File: src/rtl/gate_sweep_ctrl.sv
// Sweep sequencer/checker for the 2-input NAND/NOR datapath: steps the four
// input vectors, holds each for DWELL cycles and checks y_in at the end of each hold.
module gate_sweep_ctrl #(
    parameter int DWELL = 50
) (
    input  logic       clk,
    input  logic       rst_n,
    input  logic       start,
    input  logic       loop,
    input  logic [1:0] y_in,
    output logic       a,
    output logic       b,
    output logic       busy,
    output logic       done,
    output logic       pass,
    output logic [3:0] err_vec,
    output logic [2:0] err_count
);

    typedef enum logic [1:0] {
        S_IDLE = 2'd0,
        S_RUN  = 2'd1,
        S_DONE = 2'd2
    } state_t;

    localparam logic [15:0] LAST = 16'(DWELL - 1);

    state_t      state_q, state_d;
    logic [1:0]  idx_q, idx_d;
    logic [15:0] cnt_q, cnt_d;
    logic [3:0]  err_vec_q, err_vec_d;
    logic [2:0]  err_count_q, err_count_d;
    logic        pass_q, pass_d;
    logic [1:0]  exp_y;
    logic        mismatch;

    // a/b come straight from idx_q, so they are registered and read 00 outside RUN
    assign exp_y    = {~(idx_q[1] | idx_q[0]), ~(idx_q[1] & idx_q[0])};
    assign mismatch = (y_in != exp_y);

    always_comb begin
        state_d     = state_q;
        idx_d       = idx_q;
        cnt_d       = cnt_q;
        err_vec_d   = err_vec_q;
        err_count_d = err_count_q;
        pass_d      = pass_q;

        case (state_q)
            S_RUN: begin
                if (cnt_q == LAST) begin
                    cnt_d = 16'd0;
                    if (mismatch) begin
                        err_vec_d[idx_q] = 1'b1;
                        err_count_d      = err_count_q + 3'd1;
                    end
                    // idx wraps 3 -> 0 so a/b return to 00 in DONE
                    idx_d = idx_q + 2'd1;
                    if (idx_q == 2'd3) begin
                        state_d = S_DONE;
                        pass_d  = (err_count_d == 3'd0);
                    end
                end else begin
                    cnt_d = cnt_q + 16'd1;
                end
            end
            S_DONE: begin
                state_d = S_IDLE;
            end
            default: begin
                state_d = S_IDLE;
            end
        endcase

        // A new sweep starts from IDLE on start, from DONE on start or loop
        if ((state_q == S_IDLE && start) || (state_q == S_DONE && (start || loop))) begin
            state_d     = S_RUN;
            idx_d       = 2'd0;
            cnt_d       = 16'd0;
            err_vec_d   = 4'd0;
            err_count_d = 3'd0;
            pass_d      = 1'b0;
        end
    end

    always_ff @(posedge clk or negedge rst_n) begin
        if (!rst_n) begin
            state_q     <= S_IDLE;
            idx_q       <= 2'd0;
            cnt_q       <= 16'd0;
            err_vec_q   <= 4'd0;
            err_count_q <= 3'd0;
            pass_q      <= 1'b0;
        end else begin
            state_q     <= state_d;
            idx_q       <= idx_d;
            cnt_q       <= cnt_d;
            err_vec_q   <= err_vec_d;
            err_count_q <= err_count_d;
            pass_q      <= pass_d;
        end
    end

    assign a         = idx_q[1];
    assign b         = idx_q[0];
    assign busy      = (state_q == S_RUN);
    assign done      = (state_q == S_DONE);
    assign pass      = pass_q;
    assign err_vec   = err_vec_q;
    assign err_count = err_count_q;

endmodule

File: config.mk
export PLATFORM = asap7
export DESIGN_NAME = gate_sweep_ctrl
export DESIGN_NICKNAME = d
export VERILOG_FILES = /design/src/rtl/gate_sweep_ctrl.sv
export SDC_FILE = /design/constraint.sdc
export NUM_CORES = 1
export LEC_CHECK = 0
export ABC_AREA = 0
export CORE_MARGIN = 2
export CORE_UTILIZATION = 45
export CORNER = TC
export CTS_CLUSTER_DIAMETER = 8
export DETAILED_ROUTE_END_ITERATION = 6
export DONT_BUFFER_PORTS = 1
export PLACE_DENSITY_LB_ADDON = 0.12
export SETUP_SLACK_MARGIN = 5.0
export SYNTH_ARGS = -nofsm -noshare
export SYNTH_HDL_FRONTEND = slang
export SYNTH_SLANG_ARGS = --single-unit
File: constraint.sdc
# times in ps, capacitances in fF
create_clock -name clk -period 520 [get_ports clk]
set_clock_uncertainty 5 [all_clocks]
set_input_delay 104 -clock clk [delete_from_list [all_inputs] [get_ports clk]]
set_output_delay 104 -clock clk [all_outputs]
set_load 5 [all_outputs]
==> metrics.cfg, run 1 <==
[timing]
fin_crit_sh_pct = 68.0
fin_ws_ps = 167
setup_viol = 0
fin_crit_ps = 353
slew_viol_final = 0
hold_violations = 0
slew-limit-headroom_pct = 56.6
worst_pin_slew_ps = 139
tns_ps = 0
fmax_ghz = 2.83
rsz0062_at_grt = no

[floorplan]
start_util_pct = 48.1
dieArea_um2 = 124
die_h_um = 11.1
num_rows = 25
io_pins = 18
die_w_um = 11.1
core_area_um2 = 47.7

[layout]
design_area_um2 = 25.8
nFillCells = 267
syn2layout_area_growth_pct = 12.2
multi_input_area_um2 = 11.3
layout.nets = 195
layout-drive-gt1-share_pct = 20.2
diodes = 0
regArea_um2 = 10.6

[global_routing]
grt_pass1_vias = 1504
grt.overflow.total = 0
grt_max_degree = 29
gr-usage-all-layers_pct = 4.28
grt_first_pass_wirelength_um = 699

[logic_synthesis]
ys_types = 29
syn_area_per_cell_um2 = 0.145
netlist_instances = 159
ys_warn_count = 1
synth.yosys.seq_area_share_pct = 46.2
synth-seq-cells = 28
synth_area_um2 = 23.0

[cts]
clock_sinks = 28
clk_latency_ps = 52
htree_levels = 1
postCtsSetupBuffers = 0
cts_tree = built
cts_inserted_buffers = 3
clk_pin_slew_ps = 47
hold_buffers = 0
cts_buffer_depth = 2
ctsResizeCount = 0
root_buffer = BUFx2

[placement]
gp_congestion = 0.561
portBuffers = 0
place_ws_ps = 210
post_dp_cell_area_um2 = 25.4
dp_hpwl_um = 321

[route]
drtAntennaViolNets = 0
dr_wl_m4_um = 42
drt_pass1_iterations = 3
drt-m2-wl_um = 163
routed_via_density = 6.70
routedWlPerCell_um = 1.78
detailroute.wirelength.m3_um = 210
wirelength_um = 424
drt_iter0_markers = 45
drc = 0
num_vias = 1595
top_layer_used = M5

[job]
maxCapViolations = 0

[run_status]
status = finished clean

[hold_path]
hold_class = in2async

[worst_setup_path]
start_kind = flip-flop
worstSetupPathType = reg2out
end_kind = output port
critPathRequiredTime_ps = 411
worstPathMaxFanout = 9
cp_data_arrival_time_ps = 244

[pwr]
p_leak_nw = 20.1
ir_drop_v = 0.000827
power_uw = 75.3
p_per_area_nw_per_um2 = 2920

path summary, 6_finish.rpt:
| path | startpoint | end | slack (ps) | cells past startpoint |
|---|---|---|---|---|
| min in group clk | cnt_q[5]$_DFFE_PN0P_ | cnt_q[5]$_DFFE_PN0P_ | 60 | 1 |
| hold reg to reg | cnt_q[5]$_DFFE_PN0P_ | cnt_q[5]$_DFFE_PN0P_ | 60 | 1 |
| max in group asynchronous | rst_n | cnt_q[14]$_DFFE_PN0P_ | 478 | 0 |
| setup / recovery | state_q[0]$_DFFE_PN0P_ | busy | 167 | 3 |
| hold / removal | rst_n | pass$_DFFE_PN0P_ | 14 | 0 |
| setup reg to reg | cnt_q[1]$_DFFE_PN0P_ | cnt_q[10]$_DFFE_PN0P_ | 203 | 5 |
routing by layer:
layer  vias up  track usage [%]
M4           9             1.85
M2         914             9.26
M1         590                -
M3          82             8.73
M6           0                0
M7           -                0
M5           0            0.833
cell usage in the layout (no fill, tap or decap), types with 5 or more instances in the layout:
cell,netlist,final
AND2x2,10,10
AND3x1,14,14
AND4x1,9,9
AO21x1,11,11
DFFASRHQNx1,28,28
INVx1,17,17
NAND2x1,5,5
OA21x2,6,6
OAI21x1,9,9
OR2x2,6,6
OR3x1,9,9
OR4x1,6,6
TIEHIx1,1,28
XOR2x2,7,7
worst max-delay path, cell delays in order (launching register included):
cell and delay (ps):
DFFASRHQNx1 89, INVx1 18, NAND2x1 44, INVx2 38
per-stage QoR:
step                utilization [%]  std cells  hold WS, ps
floorplan                         -        186         55.1
global placement               53.2        234         61.1
detailed placement             53.2        234         61.0
CTS                            54.0        238         12.9
global route                   54.0        238         10.3
finish                         54.0        238         13.7
power breakdown:
| group | leakage (nW) | internal [mW] | switching (mW) |
|---|---|---|---|
| Sequential | 4.45 | 0.0398 | 0.000192 |
| Clock | 0.443 | 0.0125 | 0.0188 |
| Combinational | 15.2 | 0.00102 | 0.00304 |
| Total | 20.1 | 0.0533 | 0.0220 |
synthesized netlist by cell type, drive strengths merged:
library cell / count / area, µm²
OR5: 3 / 0.350
INV: 18 / 0.802
OAI21: 9 / 1.05
AND5: 1 / 0.117
BUF: 2 / 0.219
AND2: 12 / 1.17
NAND2: 5 / 0.437
AO21: 11 / 0.962
NOR2: 4 / 0.350
OR3: 9 / 0.787
DFFASRHQN: 28 / 10.6
AO32: 1 / 0.117
AOI211: 1 / 0.175
OR4: 6 / 0.612
XOR2: 7 / 1.12
AND3: 15 / 1.33
AND4: 10 / 1.04
OR2: 6 / 0.525
OA21: 6 / 0.612
TIEHI: 1 / 0.0437
NAND3: 1 / 0.160
AO22: 1 / 0.131
AOI22: 1 / 0.146
AOI21: 1 / 0.117
final cells by class:
| cell class | count | area share [%] |
|---|---|---|
| multi-input cells | 110 | 43.8 |
| tie cells | 28 | 4.75 |
| well taps | 50 | 5.65 |
| inverters | 18 | 3.11 |
| flip-flops and latches | 28 | 41.2 |
| clock buffers | 4 | 1.53 |
sequential cells by signal (all words and copies together), names as in the netlist:
signal	flops
cnt_q	16
err_count	3
err_vec	4
idx_q	2
pass	1
state_q	2
kinds of logic after synthesis:
group | Yosys count | share of synthesized area [%]
compound gates | 31 | 14.4
xor+xnor | 7 | 4.89
simple gates | 72 | 29.9
flops | 28 | 46.2
buf+inv | 20 | 4.44
other cells | 1 | 0.190
No activity file was read; power rests on OpenSTA's default activity.
==> run 2: changes to the inputs <==
- ABC_AREA: 0 -> 1
- clock period: 520 -> 290 ps (I/O delays scaled with it)
==> run 2 against run 1 <==
Register-to-register slack got worse by 190 ps. Synthesized cell count up 31%. Worst setup slack got worse by 150 ps. First-iteration DRC count shrank 13%. Worst hold slack worse by 1.8 ps. Synthesized area up 21%. Combinational power grew to 79 times the previous value. Critical path type is now reg2reg.
==> metrics.cfg, run 2 <==
[run_status]
status = finished clean

[logic_synthesis]
ys_types = 29  ; unchanged
syn_area_per_cell_um2 = 0.133  ; -7.7%
synth-seq-cells = 28  ; unchanged
yosysTopAreaCellShare_pct = 38.3  ; -7.9 points
yosysMostFrequentCell = NAND2x1
synth_area_leaders = DFFASRHQNx1 38%, NAND2x1 9.5%, OAI21x1 8.4%
yosys.area.top_type = DFFASRHQNx1
synthArstFlopShare_pct = 100  ; unchanged
netlist_instances = 208  ; +31%
synth_area_um2 = 27.7  ; +21%
synthFlopType = DFFASRHQNx1
ys_warn_count = 1  ; unchanged
synth_common_cells = 30 x NAND2x1, 28 x DFFASRHQNx1, 26 x INVx1
synth.yosys.seq_area_share_pct = 38.3  ; -7.9 points

[route]
routedWlPerCell_um = 1.52  ; -15%
drt_pass1_iterations = 3  ; unchanged
num_vias = 1834  ; +15%
drtAntennaViolNets = 0  ; unchanged
drc = 0  ; unchanged
drt_iter0_markers = 39  ; -13%
routed_via_density = 5.86  ; -13%
wirelength_um = 476  ; +12%

[layout]
stdcell_count = 313  ; +32%
layout.nets = 264  ; +35%
layout-drive-gt1-share_pct = 25.7  ; +5.5 points
mostFrequentLayoutCell = NAND2x1
final_core_util_pct = 55.3  ; +1.3 points
syn2layout_area_growth_pct = 17.3
nFillCells = 333  ; +25%
top_register = cnt_q
largest_reg_flops = 16  ; unchanged
design_area_um2 = 32.5  ; +26%
diodes = 0  ; unchanged
final_cell_mix = 29 x NAND2x1, 28 x DFFASRHQNx1, 28 x TIEHIx1, 25 x INVx1

[pwr]
switchingPower_uw = 262  ; +1100%
ir_drop_v = 0.00347  ; +320%
swShare_pct = 46.5  ; +17 points
pwr-share-seq_pct = 32.7  ; -20 points
intPower_uw = 301  ; +460%
power_uw = 563  ; +650%
p_comb_share_pct = 57.0  ; +52 points
pwr-share-clk_pct = 10.3  ; -31 points
p_per_area_nw_per_um2 = 17300  ; +490%
p_leak_nw = 22.9  ; +14%

[floorplan]
dieArea_um2 = 140  ; +13%
die_h_um = 11.9  ; +6.3%
num_rows = 28  ; +12%
start_util_pct = 47.2  ; -0.95 points
core_area_um2 = 58.8  ; +23%
io_pins = 18  ; unchanged
die_w_um = 11.9  ; +6.3%

[placement]
dp_hpwl_um = 380  ; +18%
place_ws_ps = 17.3  ; -192 ps
dp.cells = 302  ; +29%
post_dp_cell_area_um2 = 31.4  ; +24%
portBuffers = 0  ; unchanged
gp_congestion = 0.557  ; -0.64%

[cts]
clk_pin_slew_ps = 50  ; +2 ps
clock_sinks = 28  ; unchanged
clk_latency_ps = 54  ; +2 ps
cts_inserted_buffers = 3  ; unchanged
cts_buffer_depth = 2  ; unchanged
root_buffer = BUFx2
cts_tree = built
htree_levels = 1  ; unchanged

[hold_path]
hold_class = in2async

[timing]
worst_pin_slew_ps = 126  ; -12.4 ps
setup_viol = 0  ; unchanged
tns_ps = 0  ; unchanged
hold_ws_ps = 11.9  ; -1.82 ps
slew-limit-headroom_pct = 60.5  ; +3.9 points
hold_violations = 0  ; unchanged
fin_crit_sh_pct = 95.0
fin_crit_ps = 275
rsz0062_at_grt = no
slew_viol_final = 0  ; unchanged
fin_ws_ps = 14.6  ; -152 ps
fmax_ghz = 3.63

[worst_setup_path]
path_cells = INVx1 -> AO21x1 -> NAND2x2 -> AND2x4 -> INVx4 -> BUFx4f -> NAND3x1 -> AND2x2 -> NOR2x1
cp_data_arrival_time_ps = 308  ; +64 ps
worstPathMaxFanout = 6  ; -3
critPathMaxStageDelay_ps = 84  ; -5 ps
crit_slowest_cell = DFFASRHQNx1
worstSetupPathType = reg2reg
end_kind = flip-flop
critPathRequiredTime_ps = 323  ; -88 ps
start_kind = flip-flop

[job]
maxCapViolations = 0  ; unchanged

[global_routing]
grt_pass1_vias = 1656  ; +10%
gr-usage-all-layers_pct = 4.39  ; +0.11 points
grt.overflow.total = 0  ; unchanged
grt_first_pass_wirelength_um = 801  ; +15%
grt_max_degree = 29  ; unchanged

[run 2: changes by cell type after synthesis, sizes merged, moves of 5 or more]
| cell | previous run | this run |
|---|---|---|
| INV | 18 | 34 |
| OR2 | 6 | 0 |
| AND4 | 10 | 2 |
| NAND2 | 5 | 34 |
| NOR2 | 4 | 24 |
| OR4 | 6 | 1 |
| AOI21 | 1 | 7 |
| OAI21 | 9 | 20 |
| AND3 | 15 | 9 |
| OR3 | 9 | 2 |
[run 2: cell families (layout without fill, tap and decap cells)]
group,Yosys count,in the layout,share of synthesized area [%]
other,1,28,0.158
buffers and inverters,38,60,7.62
flip-flops,28,28,38.3
AO/OA/AOI/OAI,47,47,19.0
AND/OR/NAND/NOR,90,90,32.6
XOR/XNOR,4,4,2.31
[run 2: power groups by stage]
stage | combinational (mW) | sequential [mW] | clock, mW
after floorplan | 0.280 | 0.183 | 0
after global placement | 0.310 | 0.191 | 0
after detailed placement | 0.309 | 0.191 | 0
after CTS | 0.313 | 0.187 | 0.0581
after global routing | 0.338 | 0.187 | 0.0613
final | 0.321 | 0.184 | 0.0579
[run 2: worst max-delay path: cells and delay by family (launching register included)]
kind,cells,cell delay (ps)
DFF,1,84
AOI/OAI and AO/OA,1,25
and+or+nand+nor,5,94
buffers and inverters,3,48
[run 2: cell type report]
class                      instances  area, µm²  area share [%]
sequential                        28       10.6            32.6
multi-input combinational        141       15.0            46.2
timing repair buffer              22       1.97            6.05
tie                               28       1.22            3.77
tap                               56       1.63            5.02
inverter                          34       1.68            5.15
clock buffer                       4      0.394            1.21
[run 2: metal layers]
metal  share of wire, %  vias up  track usage (%)  wire length, µm
M1                    -      730                -                -
M2                   42     1020             10.5              202
M3                   47       72             8.23              223
M4                  8.0       12             1.68               38
M5                  2.3        0             1.04               11
M6                    0        0                0                0
M7                    0        -                0                0
[run 2: worst paths after layout]
check / endpoint / depth (start not counted) / startpoint / slack (ps)
min in group clk: cnt_q[1]$_DFFE_PN0P_ / 4 / start / 28
max in group asynchronous: cnt_q[0]$_DFFE_PN0P_ / 1 / rst_n / 238
min: cnt_q[2]$_DFFE_PN0P_ / 1 / rst_n / 12
min reg2reg: cnt_q[11]$_DFFE_PN0P_ / 1 / cnt_q[11]$_DFFE_PN0P_ / 55
max: cnt_q[14]$_DFFE_PN0P_ / 9 / state_q[1]$_DFFE_PN0P_ / 15
max reg2reg: cnt_q[14]$_DFFE_PN0P_ / 9 / state_q[1]$_DFFE_PN0P_ / 15
[run 2: repair_timing]
item	CTS	global route
hold buffers	1	0
setup buffers	1	5
endpoints found under the setup margin	1	11
endpoints found under the hold margin	28	0
gates resized for setup	1	3
pin swaps	0	3
==> run 3: changes to the inputs <==
- ABC_AREA: 1 -> default
==> run 3 against run 2 <==
The flow now finishes with violations (negative setup slack). Die area down 12%. Sequential cell count is the same. Critical path depth fell by 4. Largest power group is now sequential cells.
==> metrics.cfg, run 3 (synthesis results as in run 1) <==
[placement]
dp.cells = 259  ; -14%
dp_hpwl_um = 346  ; -9.0%
place_ws_ps = -0.434  ; -17.8 ps
gp_congestion = 0.541  ; -2.9%
portBuffers = 0  ; unchanged
post_dp_cell_area_um2 = 27.6  ; -12%

[worst_setup_path]
critPathMaxStageDelay_ps = 80  ; -5 ps
worstSetupPathType = reg2reg
worst_r2r_endpoint = cnt_q[15]$_DFFE_PN0P_
critical_path_buf_inv_count = 0  ; -3
critPathTopFamily = simple AND/OR/NAND/NOR gates
setup.worst_path.start = cnt_q[1]$_DFFE_PN0P_
reg2reg_from = cnt_q[1]$_DFFE_PN0P_
r2r_setup_slack_ps = -1  ; -16 ps
cp_data_arrival_time_ps = 323  ; +15 ps
path_cells = OR4x1 -> OR4x1 -> OR5x1 -> XOR2x2 -> AND2x4
critPathRequiredTime_ps = 322  ; about the same
start_kind = flip-flop
crit_top_cell = OR4x1
end_kind = flip-flop
crit_slowest_cell = DFFASRHQNx1
worstPathMaxFanout = 4  ; -2
ff2ff_path_depth = 5  ; -4

[floorplan]
start_util_pct = 48.1  ; +0.95 points
core_area_um2 = 47.7  ; -19%
io_pins = 18  ; unchanged
dieArea_um2 = 124  ; -12%
die_h_um = 11.1  ; -5.9%
die_w_um = 11.1  ; -5.9%
num_rows = 25  ; -11%

[route]
drtAntennaViolNets = 0  ; unchanged
wirelength_um = 451  ; -5.3%
num_vias = 1704  ; -7.1%
routed_via_density = 6.36  ; +8.5%
drt_pass1_iterations = 2  ; -1
dr_wl_m4_um = 38  ; unchanged
drc = 0  ; unchanged
detailroute.wirelength.m3_um = 227  ; +1.8%
drt_iter0_markers = 42  ; +7.7%
drt-m2-wl_um = 171  ; -15%
routedWlPerCell_um = 1.68  ; +11%

[layout]
diodes = 0  ; unchanged
top_register = cnt_q
regArea_um2 = 10.6  ; unchanged
design_area_um2 = 28.5  ; -12%
layout-drive-gt1-share_pct = 31.7  ; +6.0 points
mostFrequentLayoutCell = BUFx3
final_cell_mix = 29 x BUFx3, 28 x DFFASRHQNx1, 28 x TIEHIx1, 17 x INVx1, 14 x AND3x1
multi_input_area_um2 = 11.5  ; -24%
syn2layout_area_growth_pct = 24.2
final_core_util_pct = 59.8  ; +4.4 points
nFillCells = 277  ; -17%
largest_reg_flops = 16  ; unchanged
layout.nets = 226  ; -14%
stdcell_count = 268  ; -14%

[hold_path]
hold_class = in2async

[cts]
clock_sinks = 28  ; unchanged
cts_tree = built
clk_latency_ps = 51  ; -2 ps
htree_levels = 1  ; unchanged
cts_buffer_depth = 2  ; unchanged
clk_pin_slew_ps = 45  ; -5 ps
root_buffer = BUFx2
cts_inserted_buffers = 3  ; unchanged

[timing]
rsz0062_at_grt = yes
fin_crit_ps = 291  ; +15.6 ps
setup_viol = 2  ; +2
tns_ps = -1.09  ; -1.09 ps
worst_pin_slew_ps = 122  ; -4.40 ps
hold_ws_ps = 14.5  ; +2.57 ps
fin_crit_sh_pct = 100  ; +5.4 points
hold_violations = 0  ; unchanged
slew_viol_final = 0  ; unchanged
slew-limit-headroom_pct = 61.9  ; +1.4 points
fmax_ghz = 3.44  ; -5.4%
fin_ws_ps = -1.01  ; -15.6 ps

[pwr]
switchingPower_uw = 40.5  ; -85%
p_per_area_nw_per_um2 = 4390  ; -75%
ir_drop_v = 0.00154  ; -55%
power_uw = 125  ; -78%
p_comb_share_pct = 8.0  ; -49 points
pwr-share-seq_pct = 57.4  ; +25 points
swShare_pct = 32.4  ; -14 points
pwr-share-clk_pct = 34.6  ; +24 points
intPower_uw = 84.6  ; -72%
p_leak_nw = 26.5  ; +16%

[global_routing]
gr-usage-all-layers_pct = 4.45  ; +0.061 points
grt_pass1_vias = 1595  ; -3.7%
grt.overflow.total = 0  ; unchanged
grt_max_degree = 29  ; unchanged
grt_first_pass_wirelength_um = 723  ; -9.7%

[run_status]
status = complete, but fails checks
violations = negative setup slack

[job]
maxCapViolations = 0  ; unchanged

[run 3: cell count changes in the layout (fill, tap and decap cells not counted), sizes merged, moves of 7 or more]
| cell | previous run | this run |
|---|---|---|
| NOR2 | 24 | 4 |
| OAI21 | 20 | 9 |
| INV | 34 | 18 |
| AND4 | 2 | 10 |
| NAND2 | 34 | 5 |
| OR3 | 2 | 9 |
| BUF | 26 | 34 |
[run 3: how the worst max path moves through the flow]
stage | endpoint | slack, ps | cells after the start
2_1_floorplan | cnt_q[15]$_DFFE_PN0P_ | -8 | 5
3_3_place_gp | err_vec[0]$_DFFE_PN0P_ | 0.6 | 6
3_5_place_dp | err_vec[0]$_DFFE_PN0P_ | -0.4 | 6
4_1_cts | cnt_q[15]$_DFFE_PN0P_ | -4 | 5
5_1_grt | cnt_q[15]$_DFFE_PN0P_ | -5 | 5
6_report | cnt_q[15]$_DFFE_PN0P_ | -1 | 5
[run 3: per-layer routing]
layer | vias up | share of wire (%) | global-route usage, %
M2 | 977 | 38 | 8.65
M1 | 651 | - | -
M4 | 13 | 8.4 | 2.04
M3 | 63 | 50 | 9.52
M7 | - | 0 | 0
M5 | 0 | 2.9 | 1.30
M6 | 0 | 0 | 0
[run 3: worst reg2reg max path: stages, from the launching register on]
cell and delay (ps):
DFFASRHQNx1 80, OR4x1 46, OR4x1 45, OR5x1 47, XOR2x2 37, AND2x4 18
[run 3: final cells by class]
cell class | instances | area share [%]
timing repair buffer | 31 | 9.66
sequential | 28 | 37.2
tie | 28 | 4.29
clock buffer | 3 | 0.766
multi-input combinational | 110 | 40.2
tap | 50 | 5.11
inverter | 18 | 2.81
[run 3: power groups by stage]
stage	combinational [mW]	clock [mW]	sequential, mW
finish	0.0100	0.0433	0.0718
global route	0.0107	0.0477	0.0718
CTS	0.00999	0.0445	0.0718
detailed placement	0.00757	0	0.0746
global placement	0.00750	0	0.0746
floorplan	0.00690	0	0.0746
[run 3: what timing repair did]
| action | in CTS | in global routing |
|---|---|---|
| hold buffers | 1 | 0 |
| setup endpoints to repair | 7 | 10 |
| setup buffers | 2 | 3 |
| gates resized for setup | 2 | 0 |
| endpoints found under the hold margin | 28 | 0 |
| pin swaps | 7 | 7 |
